### src/rtl/load_store_unit.sv
`default_nettype none
// ==========================================================================
// load_store_unit: handshaked load/store engine, sub-word stores as RMW. Rev 1.0
// ==========================================================================
module load_store_unit #(
  parameter int DATA_W = 32,
  parameter int ADDR_W = 32
) (
  input  logic              CLK,
  input  logic              RST,
  input  logic              req,
  input  logic              wr,
  input  logic [1:0]        size,
  input  logic              sext,
  input  logic [ADDR_W-1:0] addr,
  input  logic [DATA_W-1:0] wdata,
  output logic              busy,
  output logic              done,
  output logic              fault,
  output logic [DATA_W-1:0] rdata,
  output logic              dmemREN,
  output logic              dmemWEN,
  output logic [ADDR_W-1:0] dmemaddr,
  output logic [DATA_W-1:0] dmemstore,
  input  logic [DATA_W-1:0] dmemload,
  input  logic              dhit
);
  localparam int          BYTES   = DATA_W / 8;
  localparam int          OFF_W   = $clog2(BYTES);
  localparam logic [31:0] BYTES_U = 32'(BYTES);

  typedef enum logic [1:0] {
    IDLE  = 2'd0,
    READ  = 2'd1,
    WRITE = 2'd2,
    FAULT = 2'd3
  } state_t;

  state_t            state_q, state_d;
  logic [ADDR_W-1:0] addr_q, addr_d;
  logic              wr_q, wr_d;
  logic [1:0]        size_q, size_d;
  logic              sext_q, sext_d;
  logic [DATA_W-1:0] wdata_q, wdata_d;
  logic              done_q, done_d;
  logic              fault_q, fault_d;
  logic [DATA_W-1:0] rdata_q, rdata_d;
  logic [DATA_W-1:0] dmemstore_q, dmemstore_d;

  logic [31:0]       req_bytes;
  logic              req_bad;
  logic              req_full;
  logic [OFF_W+2:0]  lane_sh;
  logic [31:0]       lane_bits;
  logic [DATA_W-1:0] field_mask;
  logic [DATA_W-1:0] shifted;
  logic              sign_bit;
  logic [DATA_W-1:0] load_ext;
  logic [DATA_W-1:0] lane_mask;
  logic [DATA_W-1:0] store_merged;

  assign req_bytes = 32'd1 << size;
  assign req_bad   = (req_bytes > BYTES_U) ||
                     ((32'(addr[OFF_W-1:0]) & (req_bytes - 32'd1)) != 32'd0);
  assign req_full  = (req_bytes == BYTES_U);

  // A full-width field shifts the 1 out entirely, so the mask wraps to all ones
  assign lane_sh    = {addr_q[OFF_W-1:0], 3'b000};
  assign lane_bits  = 32'd8 << size_q;
  assign field_mask = (DATA_W'(1) << lane_bits) - DATA_W'(1);

  assign shifted   = dmemload >> lane_sh;
  assign sign_bit  = |(shifted & field_mask & ~(field_mask >> 1));
  assign load_ext  = (shifted & field_mask) | ({DATA_W{sext_q & sign_bit}} & ~field_mask);

  assign lane_mask    = field_mask << lane_sh;
  assign store_merged = (dmemload & ~lane_mask) | ((wdata_q << lane_sh) & lane_mask);

  always_comb begin
    state_d     = state_q;
    addr_d      = addr_q;
    wr_d        = wr_q;
    size_d      = size_q;
    sext_d      = sext_q;
    wdata_d     = wdata_q;
    done_d      = 1'b0;
    fault_d     = 1'b0;
    rdata_d     = rdata_q;
    dmemstore_d = dmemstore_q;
    case (state_q)
      IDLE: begin
        if (req) begin
          addr_d  = addr;
          wr_d    = wr;
          size_d  = size;
          sext_d  = sext;
          wdata_d = wdata;
          if (req_bad) begin
            state_d = FAULT;
          end else if (wr && req_full) begin
            state_d     = WRITE;
            dmemstore_d = wdata;
          end else begin
            state_d = READ;
          end
        end
      end
      FAULT: begin
        state_d = IDLE;
        done_d  = 1'b1;
        fault_d = 1'b1;
      end
      READ: begin
        if (dhit) begin
          if (wr_q) begin
            state_d     = WRITE;
            dmemstore_d = store_merged;
          end else begin
            state_d = IDLE;
            done_d  = 1'b1;
            rdata_d = load_ext;
          end
        end
      end
      WRITE: begin
        if (dhit) begin
          state_d = IDLE;
          done_d  = 1'b1;
        end
      end
      default: state_d = IDLE;
    endcase
  end

  always_ff @(posedge CLK or posedge RST) begin
    if (RST) begin
      state_q     <= IDLE;
      addr_q      <= '0;
      wr_q        <= 1'b0;
      size_q      <= 2'd0;
      sext_q      <= 1'b0;
      wdata_q     <= '0;
      done_q      <= 1'b0;
      fault_q     <= 1'b0;
      rdata_q     <= '0;
      dmemstore_q <= '0;
    end else begin
      state_q     <= state_d;
      addr_q      <= addr_d;
      wr_q        <= wr_d;
      size_q      <= size_d;
      sext_q      <= sext_d;
      wdata_q     <= wdata_d;
      done_q      <= done_d;
      fault_q     <= fault_d;
      rdata_q     <= rdata_d;
      dmemstore_q <= dmemstore_d;
    end
  end

  assign busy      = (state_q != IDLE);
  assign done      = done_q;
  assign fault     = fault_q;
  assign rdata     = rdata_q;
  assign dmemREN   = (state_q == READ);
  assign dmemWEN   = (state_q == WRITE);
  assign dmemaddr  = {addr_q[ADDR_W-1:OFF_W], {OFF_W{1'b0}}};
  assign dmemstore = dmemstore_q;

endmodule
`default_nettype wire
### config.mk
export PLATFORM = ihp-sg13g2
export DESIGN_NAME = load_store_unit
export DESIGN_NICKNAME = d
export VERILOG_FILES = /design/src/rtl/load_store_unit.sv
export SDC_FILE = /design/constraint.sdc
export NUM_CORES = 1
export LEC_CHECK = 0
export BUFFER_PORTS_ARGS = -buffer_cell sg13g2_buf_2
export CAP_MARGIN = 5
export CORE_UTILIZATION = 54
export CTS_CLUSTER_SIZE = 7
export DETAILED_ROUTE_END_ITERATION = 7
export HOLD_SLACK_MARGIN = 0.15
export PLACE_DENSITY_LB_ADDON = 0.25
export SLEW_MARGIN = 10
export SYNTH_ARGS = -nofsm -noshare
export SYNTH_HDL_FRONTEND = slang
export SYNTH_SLANG_ARGS = --single-unit
### constraint.sdc
create_clock -name CLK -period 3.35 [get_ports CLK]
set_input_delay 0.335 -clock CLK [delete_from_list [all_inputs] [get_ports CLK]]
set_output_delay 0.335 -clock CLK [all_outputs]
set_load 0.02 [all_outputs]
==> Yosys cells after proc, flatten, opt, wreduce, memory -nomap -nowiden <==
Index checks and enable logic that the tools add are counted.
{ "totals": {"regBits": 136, "latchBits": 0, "mem_bits_rw": 0, "romBits": 0, "input_bits": 104, "out_inout_bits": 101, "word_cells": 71, "n_memories": 0} }
{ "op_classes": {"addsub": 2, "multipliers": 0, "div": 0, "n_lt_le_gt_ge": 1, "eq_ne": 10, "shifts": 6, "n_mux": 18, "bitwise": 13, "reduce_logical": 11} }
{ "op_table": {"columns": ["operator", "count"], "rows": [
  ["32-bit AND", 5],
  ["32-bit 2-to-1 mux", 5],
  ["32-bit inverter", 2],
  ["32-bit bitwise OR", 2],
  ["32-bit case mux with 2 select lines", 1],
  ["32-bit by 5-bit left shift with 32-bit output", 2],
  ["2-bit by 32-bit AND with 32-bit output", 1],
  ["32-bit by 3-bit == test with 1-bit output (second input constant)", 1],
  ["32-bit by 3-bit greater-than comparator with 1-bit output (second input constant)", 1],
  ["31-bit inverter with 32-bit output", 1],
  ["32-bit nonzero test", 1],
  ["32-bit OR reduction", 1],
  ["1-bit by 2-bit left shift with 32-bit output (first input constant)", 1],
  ["1-bit by 32-bit left shift with 32-bit output (first input constant)", 1],
  ["4-bit by 2-bit left shift with 32-bit output (first input constant)", 1],
  ["32-bit by 5-bit right shift with 32-bit output", 1],
  ["32-bit by 1-bit subtractor with 32-bit output (second input constant)", 1],
  ["32-bit by 2-bit subtractor with 32-bit output (second input constant)", 1],
  ["2-bit 2-to-1 mux", 6],
  ["2-bit case mux with 4 select lines", 1],
  ["2-bit by 1-bit != test with 1-bit output (second input constant)", 3],
  ["2-bit != test (second input constant)", 3],
  ["3-bit AND reduction", 2],
  ["6-bit AND reduction", 1],
  ["other kinds (11)", 16]
]} }

==> Depth between registers and ports, before layout <==
Gate-level depths: netlist of the first run.
{ "logic_depth": {"ltp_word": 10, "ltp_mapped": 10, "depth_no_buf": 6} }

==> Worst setup path after synthesis of the first run <==
No wires, ideal clock.
{ "synth_path": {"path_type": "register to register", "start": "reg addr_q[0]", "end": "reg rdata_q[17] (netlist: rdata[17])", "setup_time_ns": 0.128, "arrival_ns": 1.031, "required_ns": 3.222, "setup_slack_ns": 2.191, "path_stages_with_launch": 9, "n_path_buf": 3, "path_cell_list": "dfrbpq_1 buf_16 mux2_1 mux4_1 nor3_2 a21o_2 buf_8 buf_16 a22oi_1"} }
{ "synth_via": {"elab_chain_cells": 7} }
{ "synth_lines": {"columns": ["element", "line", "source"], "rows": [
  ["start: declaration", "40", "logic [ADDR_W-1:0] addr_q, addr_d;"],
  ["start signal: assignment", "149", "addr_q <= addr_d;"],
  ["32-bit by 5-bit right shift with 32-bit output (*)", "72", "assign shifted = dmemload >> lane_sh;"],
  ["32-bit AND (*)", "73, 74", null],
  ["32-bit AND", "73", "assign sign_bit = |(shifted & field_mask & ~(field_mask >> 1));"],
  ["32-bit OR reduction", "73", null],
  ["1-bit AND", "74", "assign load_ext = (shifted & field_mask) | ({DATA_W{sext_q & sign_bit}} & ~field_mask);"],
  ["32-bit AND", "74", null],
  ["32-bit bitwise OR (*)", "74", null],
  ["end signal: assignment", "156", "rdata_q <= rdata_d;"],
  ["end: declaration", "47", "logic [DATA_W-1:0] rdata_q, rdata_d;"]
]} }
Mark *: on every way between the ends. The rest lies on a longest branch, timed or not.
A chain may end at the register's enable or synchronous reset.

==> Worst setup path after layout of the first run <==
{ "layout_path": {"start": "reg state_q[0]", "end": "out dmemREN"} }
{ "layout_via": {"elab_chain_cells": 1} }
{ "layout_lines": {"columns": ["element", "line", "source"], "rows": [
  ["start: declaration", "39", "state_t state_q, state_d;"],
  ["start signal: assignment", "148", "state_q <= state_d;"],
  ["2-bit by 1-bit == test with 1-bit output", "165", "assign dmemREN = (state_q == READ);"],
  ["end: declaration", "21", "output logic dmemREN,"]
]} }
Every way passes these cells.

==> results of run 1 <==
==> worst max path at each step <==
stage	start	end	slack, ns	cells after the start
floorplan	RST	addr_q[0]$_DFFE_PP0P_	0.48	1
detailed placement	addr_q[0]$_DFFE_PP0P_	dmemstore[27]$_DFFE_PP0P_	1.58	10
CTS	state_q[0]$_DFFE_PP0P_	dmemREN	1.34	6
global route	state_q[0]$_DFFE_PP0P_	dmemREN	1.21	6
finish	state_q[0]$_DFFE_PP0P_	dmemREN	1.34	6
global placement	addr_q[0]$_DFFE_PP0P_	dmemstore[25]$_DFFE_PP0P_	1.66	10
==> cells by family after synthesis <==
kind of cell	share of synthesized area, %
compound gates	13.8
flops	51.5
simple gates	8.08
buf+inv	8.89
mux	17.7
other cells	0.0561
==> sequential cells by signal, summed over array words and instances, names as in the netlist <==
| signal | cells |
|---|---|
| fault | 1 |
| addr_q | 32 |
| state_q | 2 |
| sext_q | 1 |
| done | 1 |
| dmemstore | 32 |
| wr_q | 1 |
| rdata | 32 |
| wdata_q | 32 |
| size_q | 2 |
==> power groups by stage <==
stage                     registers [mW]  clock network (mW)  logic [mW]
after floorplan                     3.71                   0        1.89
after detailed placement            3.62                   0        2.75
final                               3.61                2.02        2.81
after CTS                           3.61                2.03        2.77
after global placement              3.59                   0        2.69
after global routing                3.67                2.11        3.03
==> critical path, delay by kind of cell, from the launching register on <==
family	cells	cell delay, ns
simple gates	1	0.33
buf+inv	5	0.77
flops	1	0.20
==> cells in the mapped netlist, types with 2 or more instances <==
library cell / number
dfrbpq_1: 136
mux2_1: 124
nand2_1: 69
a21oi_1: 55
a22oi_1: 47
o21ai_1: 46
inv_1: 45
buf_1: 39
buf_4: 18
a21o_1: 17
buf_2: 17
nand3_1: 13
nand2b_1: 12
and2_1: 10
a221oi_1: 8
nor2_1: 5
buf_8: 4
nor2_2: 4
nor2b_1: 4
or2_1: 3
buf_16: 2
inv_4: 2
==> final cells by class <==
cell class	count	area (µm²)
Sequential cell	136	6660
Fill cell	1014	6550
Multi-Input combinational cell	427	5120
Timing Repair Buffer	325	3140
Clock buffer	49	1500
Inverter	47	267
Clock inverter	8	43.5
Tie cell	2	14.5
==> per-stage QoR <==
| step | hold slack [ns] | worst slack [ns] |
|---|---|---|
| 2_1_floorplan | 0.289 | 0.485 |
| 3_3_place_gp | 0.276 | 1.66 |
| 3_5_place_dp | 0.278 | 1.58 |
| 4_1_cts | 0.151 | 1.34 |
| 5_1_grt | 0.151 | 1.21 |
| 6_report | 0.168 | 1.34 |
==> layout by cell type, fill, tap and decap left out, types with 10 or more instances in the layout <==
cell type | Yosys | final
a21o_1 | 17 | 17
a21oi_1 | 55 | 55
a22oi_1 | 47 | 47
and2_1 | 10 | 10
buf_1 | 39 | 77
buf_16 | 2 | 16
buf_2 | 17 | 203
buf_8 | 4 | 33
dfrbpq_1 | 136 | 136
dlygate4sd3_1 | 0 | 45
inv_1 | 45 | 53
mux2_1 | 124 | 124
nand2_1 | 69 | 69
nand2b_1 | 12 | 12
nand3_1 | 13 | 13
o21ai_1 | 46 | 46
==> repair_timing <==
action / 4_1_cts / 5_1_grt
hold buffers: 24 / 21
gates resized for setup: 0 / 0
endpoints found under the hold margin: 24 / 21
==> layer usage <==
layer	wire length (µm)	share of wire (%)	vias to the layer above	global-route usage, %
Metal1	-	-	3100	-
Metal2	15900	49	3001	28.8
Metal3	15400	47	238	19.8
Metal4	1400	4.3	10	0.483
Metal5	98	0.30	-	0
==> results.json, run 1 <==
{
  "tritoncts": "built",
  "internal_power_mw": 5.99,
  "holdPathStages": 2,
  "postCtsSetupRepairBufs": 0,
  "final_area_um2": 16700,
  "max_freq_ghz": 0.499,
  "status": "finished, violations left",
  "wl_mm": 32.8,
  "cp.required_ns": 3.01,
  "finalSetupViolCount": 0,
  "rows": 40,
  "r2r_cells": 10,
  "synth-main-ff-cell": "dfrbpq_1",
  "routed_via_density": 6.39,
  "path_max_fanout": 8,
  "fin_setup_tns_ns": 0,
  "cts_root_buf": "buf_8",
  "pwr_density_cell_nw_per_um2": 504,
  "grtUsageTotal_pct": 12.0,
  "io_pins": 205,
  "hold_class": "in2reg",
  "grt_max_degree": 17,
  "path_clk_slew_ns": 0.03,
  "vias": 6349,
  "grt_overflow": 0,
  "start_util_pct": 55.6,
  "ys_warn_count": 1,
  "slew_headroom_pct": 78.4,
  "port_buffers": 202,
  "fin_cells": 994,
  "dpl_cell_area_um2": 14500,
  "firstDrtPassIters": 4,
  "die_x_um": 190,
  "drcViolationCount": 0,
  "dp_cells": 892,
  "place_hpwl_mm": 25.5,
  "netlist_instances": 691,
  "drt_iter0_drc": 367,
  "grt_pass1_wl_mm": 48.3,
  "p_comb_share_pct": 33.3,
  "synth_cell_types": 33,
  "drv_fanout": 1,
  "crit_path_end_kind": "primary output",
  "switchingPower_mw": 2.44,
  "core_um2": 23300,
  "violations": "max-fanout violations",
  "path_cells": "buf_1 -> nand2b_1 -> inv_4 -> buf_1 -> buf_1 -> buf_2",
  "crit_type": "reg2out",
  "fin_nets": 1092,
  "rsz0062_at_grt": "false",
  "syn_avg_cell_area_um2": 18.7,
  "slew_violations": 0,
  "synthDominantCellAreaShare_pct": 51.5,
  "synth_top_area_cell": "dfrbpq_1",
  "grt_pass1_vias": 6579,
  "tapCellCount": 0,
  "ys_ff_latch": 136,
  "rr_endpoint": "dmemstore[27]$_DFFE_PP0P_",
  "clock_power_share_pct": 23.9,
  "hold_path_end": "wdata_q[1]$_DFFE_PP0P_",
  "finalCritPeriodShare_pct": 59.9,
  "min-delay-start": "wdata[1]",
  "vdd_drop_max_mv": 10.3,
  "wl_per_cell_um": 33.0,
  "period_needed_ns": 2.01,
  "seq_power_share_pct": 42.7,
  "antenna_cells": 0,
  "worst_pin_slew_ns": 0.542,
  "die_area_um2": 36000,
  "slowest_stage": "nand2b_1",
  "insertion_delay_ns": 0.37,
  "netlist_area_um2": 12900,
  "cts_buffers": 49,
  "htreeDepth": 5,
  "fp.dieH_um": 190,
  "rrSetupSlack_ns": 1.53,
  "startpoint_type": "flip-flop",
  "p_total_mw": 8.44,
  "synth_area_leaders": "dfrbpq_1 51%, mux2_1 17%, a22oi_1 3.9%",
  "cap_viol_max_count": 0,
  "r2r-start": "addr_q[0]$_DFFE_PP0P_",
  "p_leak_nw": 559,
  "drive_above_1_share_pct": 26.4,
  "cpMostUsedCell": "buf_1",
  "arrival_ns": 1.67,
  "finClkSkew_ns": 0.00910,
  "gp_congestion": 0.613,
  "antenna_found_initial": 0,
  "final_antenna_net_count": 0,
  "ys_seq_area_share_pct": 51.5,
  "fin_util_pct": 71.9,
  "area_growth_pct": 29.4,
  "clock_path_buffers": 3,
  "switching_share_pct": 29.0,
  "critPathMaxStageDelay_ns": 0.33,
  "clock_sinks": 136,
  "finalHoldViolations": 0
}
(Power assumes the default switching activity.)
==> run 2, diff against run 1 <==
CORE_UTILIZATION = 49   (was 54)
clock period = 1.8 ns   (was 3.35 ns; I/O delays follow)
==> results.json, run 2 (synthesis gave the netlist of run 1 again) <==
{
  "status": "finished, violations left",
  "violations": "max-fanout violations",
  "die_x_um": 198,
  "rows": 42,
  "final_area_um2": 17700,
  "dpl_cell_area_um2": 14500,
  "path_clk_slew_ns": 0.02,
  "path_max_fanout": 7,
  "drt_iter0_drc": 423,
  "insertion_delay_ns": 0.38,
  "gp_congestion": 0.602,
  "antenna_found_initial": 0,
  "crit_path_end_kind": "flip-flop",
  "die_area_um2": 39000,
  "grt_max_degree": 17,
  "firstDrtPassIters": 5,
  "clock_path_buffers": 3,
  "grt_overflow": 0,
  "hold_class": "in2reg",
  "postCtsSetupRepairBufs": 0,
  "slowest_stage": "dlygate4sd3_1",
  "max_freq_ghz": 0.590,
  "slew_headroom_pct": 83.1,
  "core_um2": 25800,
  "finClkSkew_ns": 0.0142,
  "final_common_cell": "buf_2",
  "cts_buffers": 49,
  "cp.required_ns": 2.05,
  "tapCellCount": 0,
  "wl_per_cell_um": 32.7,
  "worst_pin_slew_ns": 0.423,
  "vdd_drop_max_mv": 33.3,
  "rsz0062_at_grt": "false",
  "wl_mm": 34.5,
  "fin_cells": 1054,
  "clock_sinks": 136,
  "crit_type": "in2reg",
  "routed_via_density": 6.18,
  "start_util_pct": 50.2,
  "startpoint_type": "input pin",
  "finalSetupViolCount": 0,
  "port_buffers": 202,
  "crit_family": "buffers and inverters",
  "final_cell_mix": "208 x buf_2, 136 x dfrbpq_1, 124 x mux2_1",
  "pwr_density_cell_nw_per_um2": 898,
  "htreeDepth": 5,
  "multi_input_area_um2": 5130,
  "antenna_cells": 0,
  "fin_setup_tns_ns": 0,
  "arrival_ns": 1.94,
  "critPathMaxStageDelay_ns": 0.39,
  "grt_pass1_vias": 6776,
  "tritoncts": "built",
  "grt_pass1_wl_mm": 51.1,
  "seq_area_um2": 6660,
  "vias": 6516,
  "cap_viol_max_count": 0,
  "place_hpwl_mm": 25.7,
  "p_leak_nw": 675,
  "path_cells": "dlygate4sd3_1 -> buf_2 -> nor3_2 -> nand4_1 -> a21o_2 -> buf_2 -> buf_1 -> a21oi_1 -> a22oi_1 -> dlygate4sd3_1",
  "drv_fanout": 1,
  "slew_violations": 0,
  "fin_nets": 1152,
  "io_pins": 205,
  "drcViolationCount": 0,
  "area_growth_pct": 36.4,
  "final_antenna_net_count": 0,
  "finalHoldViolations": 0,
  "grtUsageTotal_pct": 11.6,
  "n_fill_cell": 1130,
  "critPathBufInv": 5,
  "period_needed_ns": 1.69,
  "fp.dieH_um": 198,
  "drive_above_1_share_pct": 25.6,
  "finalCritPeriodShare_pct": 94.1,
  "dp_cells": 902,
  "cts_root_buf": "buf_8"
}
run 2: worst paths after layout:
kind | startpoint | to | slack [ns] | depth (start not counted)
worst min-delay path | dmemload[23] | dmemstore[23]$_DFFE_PP0P_ | 0.17 | 4
max in group asynchronous | RST | rdata[30]$_DFFE_PP0P_ | 1.15 | 4
worst max register to register | addr_q[0]$_DFFE_PP0P_ | dmemstore[18]$_DFFE_PP0P_ | 0.11 | 9
worst max-delay path | size[0] | dmemstore[18]$_DFFE_PP0P_ | 0.11 | 10
worst min register to register | dmemstore[1]$_DFFE_PP0P_ | dmemstore[1]$_DFFE_PP0P_ | 0.29 | 2
min in group asynchronous | RST | wdata_q[1]$_DFFE_PP0P_ | 0.18 | 3
run 2: per-layer routing:
| layer | wire length [µm] | GRT usage [%] | vias to the layer above | part of all wire [%] |
|---|---|---|---|---|
| Metal1 | - | - | 3215 | - |
| Metal2 | 17400 | 28.5 | 3132 | 51 |
| Metal3 | 16000 | 18.8 | 165 | 46 |
| Metal5 | 33 | 0 | - | 0.096 |
| Metal4 | 1040 | 0.284 | 4 | 3.0 |
run 2: what timing repair did:
item	CTS	global route
setup endpoints to repair	0	1
hold endpoints to repair	122	0
hold buffers	95	0
resized for setup	0	3
run 2: power by group:
part	total, mW	internal (mW)	switching (mW)
registers	6.75	6.08	0.666
clock network	3.76	2.64	1.11
logic	5.36	2.53	2.83
total	15.9	11.3	4.60
run 2: worst min-delay path, cell delays in order:
cell	delay [ns]
buf_2	0.08
o21ai_1	0.09
a21o_1	0.09
a22oi_1	0.06
run 2: stage by stage:
stage               setup WS [ns]  utilization, %  total power, mW  hold slack, ns
floorplan                   0.225               -             10.4           0.279
global placement            0.344            56.5             11.7           0.279
global route               0.0193            68.6             16.6           0.163
finish                      0.106            68.6             15.9           0.174
detailed placement          0.271            56.5             11.9           0.278
CTS                        0.0179            68.5             15.8           0.151
run 2: area by class of cell:
class | count | share of cell area [%]
clock buffer | 49 | 8.52
clock inverter | 8 | 0.247
inverter | 47 | 1.52
multi-input combinational | 427 | 29.1
sequential | 136 | 37.7
tie | 2 | 0.0822
timing repair buffer | 385 | 22.8
==> run 3, diff against run 2 <==
MAX_ROUTING_LAYER = Metal4   (was unset)
==> results.json, run 3 (synthesis gave the netlist of run 1 again) <==
{
  "io_pins": 205,
  "final_common_cell": "buf_2",
  "fp.dieH_um": 198,
  "grt_overflow": 0,
  "switching_share_pct": 29.1,
  "path_clk_slew_ns": 0.02,
  "p_comb_share_pct": 33.8,
  "drive_above_1_share_pct": 25.6,
  "wl_per_cell_um": 32.8,
  "fin_nets": 1152,
  "postCtsSetupRepairBufs": 0,
  "finClkSkew_ns": 0.0144,
  "cts_root_buf": "buf_8",
  "drt_iter0_drc": 405,
  "cts_buffers": 49,
  "status": "finished, violations left",
  "clock_path_buffers": 3,
  "gp_congestion": 0.762,
  "htreeDepth": 5,
  "hold_class": "in2reg",
  "crit_type": "in2reg",
  "slew_headroom_pct": 83.4,
  "crit_path_end_kind": "flip-flop",
  "violations": "max-fanout violations",
  "core_um2": 25800,
  "tritoncts": "built",
  "tapCellCount": 0,
  "arrival_ns": 1.94,
  "startpoint_type": "input pin",
  "antenna_cells": 0,
  "start_util_pct": 50.2,
  "fin_util_pct": 68.6,
  "insertion_delay_ns": 0.38,
  "drcViolationCount": 0,
  "firstDrtPassIters": 4,
  "die_x_um": 198,
  "drv_fanout": 1,
  "n_fill_cell": 1130,
  "antenna_found_initial": 0,
  "finalCritPeriodShare_pct": 94.2,
  "final_antenna_net_count": 0,
  "finalHoldViolations": 0,
  "vdd_drop_max_mv": 33.3,
  "grt_max_degree": 17,
  "clock_power_share_pct": 23.7,
  "path_max_fanout": 7,
  "cp.required_ns": 2.05,
  "slew_violations": 0,
  "port_buffers": 202,
  "p_leak_nw": 675,
  "grt_pass1_wl_mm": 51.2,
  "max_freq_ghz": 0.590,
  "rows": 42,
  "path_cells": "dlygate4sd3_1 -> buf_2 -> nor3_2 -> nand4_1 -> a21o_2 -> buf_2 -> buf_1 -> a21oi_1 -> a22oi_1 -> dlygate4sd3_1",
  "clock_sinks": 136,
  "routed_via_density": 6.21,
  "fin_setup_tns_ns": 0,
  "worst_pin_slew_ns": 0.417,
  "final_cell_mix": "208 x buf_2, 136 x dfrbpq_1, 124 x mux2_1",
  "pwr_density_cell_nw_per_um2": 899,
  "place_hpwl_mm": 25.7,
  "grtUsageTotal_pct": 16.1,
  "area_growth_pct": 36.4,
  "rsz0062_at_grt": "false",
  "cap_viol_max_count": 0,
  "seq_power_share_pct": 42.5,
  "internal_power_mw": 11.3,
  "vias": 6550,
  "critPathMaxStageDelay_ns": 0.39,
  "period_needed_ns": 1.70,
  "finalSetupViolCount": 0,
  "die_area_um2": 39000,
  "slowest_stage": "dlygate4sd3_1",
  "wl_mm": 34.5,
  "grt_pass1_vias": 6832,
  "switchingPower_mw": 4.62
}
-- run 3: cell counts in the layout (fill, tap and decap cells not counted) --
Identical to the previous run, type by type.
-- run 3: metrics by stage --
step / cells / hold WS [ns] / area, µm² / worst slack [ns] / total power, mW
final: 1054 / 0.171 / 17700 / 0.105 / 15.9
after global routing: 1054 / 0.163 / 17700 / 0.0157 / 16.6
after CTS: 1054 / 0.151 / 17600 / 0.0179 / 15.8
after detailed placement: 902 / 0.278 / 14500 / 0.271 / 11.9
after global placement: 902 / 0.279 / 14500 / 0.344 / 11.7
after floorplan: 692 / 0.279 / 13000 / 0.225 / 10.4
-- run 3: area by class of cell --
type / instances / area [µm²] / share of cell area (%)
clock buffer: 49 / 1500 / 8.52
clock inverter: 8 / 43.5 / 0.247
inverter: 47 / 269 / 1.52
multi-input combinational: 427 / 5130 / 29.1
sequential: 136 / 6660 / 37.7
tie: 2 / 14.5 / 0.0822
timing repair buffer: 385 / 4030 / 22.8
-- run 3: worst paths after layout --
kind                       depth (start not counted)  slack [ns]                   endpoint                     start
min in group asynchronous                          3        0.18     wdata_q[1]$_DFFE_PP0P_                       RST
setup / recovery                                  10        0.10  dmemstore[18]$_DFFE_PP0P_                   size[0]
hold / removal                                     4        0.17   dmemstore[9]$_DFFE_PP0P_               dmemload[9]
hold reg to reg                                    2        0.29   dmemstore[1]$_DFFE_PP0P_  dmemstore[1]$_DFFE_PP0P_
max in group asynchronous                          4        1.17      rdata[27]$_DFFE_PP0P_                       RST
setup reg to reg                                   9        0.11  dmemstore[18]$_DFFE_PP0P_    state_q[0]$_DFFE_PP0P_
-- run 3: what timing repair did --
item | in CTS | in global routing
gates resized for setup | 0 | 3
hold buffers | 95 | 0
endpoints found under the hold margin | 122 | 0
endpoints found under the setup margin | 0 | 1
-- run 3: power groups by stage --
stage               Sequential (mW)  Clock [mW]  Combinational (mW)
CTS                            6.75        3.78                5.31
finish                         6.75        3.76                5.36
global route                   6.88        3.94                5.76
floorplan                      6.89           0                3.51
global placement               6.71           0                5.03
detailed placement             6.76           0                5.12
-- run 3: routing by layer --
metal | track usage (%) | up-vias | wire (µm)
Metal1 | - | 3214 | -
Metal5 | - | - | 0
Metal4 | 0.238 | 0 | 1230
Metal3 | 18.8 | 200 | 15900
Metal2 | 28.5 | 3136 | 17400
-- run 3: critical path: cells and delay by family --
family                 cells  cell delay (ns)
buffers and inverters      5             1.12
AND/OR/NAND/NOR            2             0.27
AO/OA/AOI/OAI              3             0.36
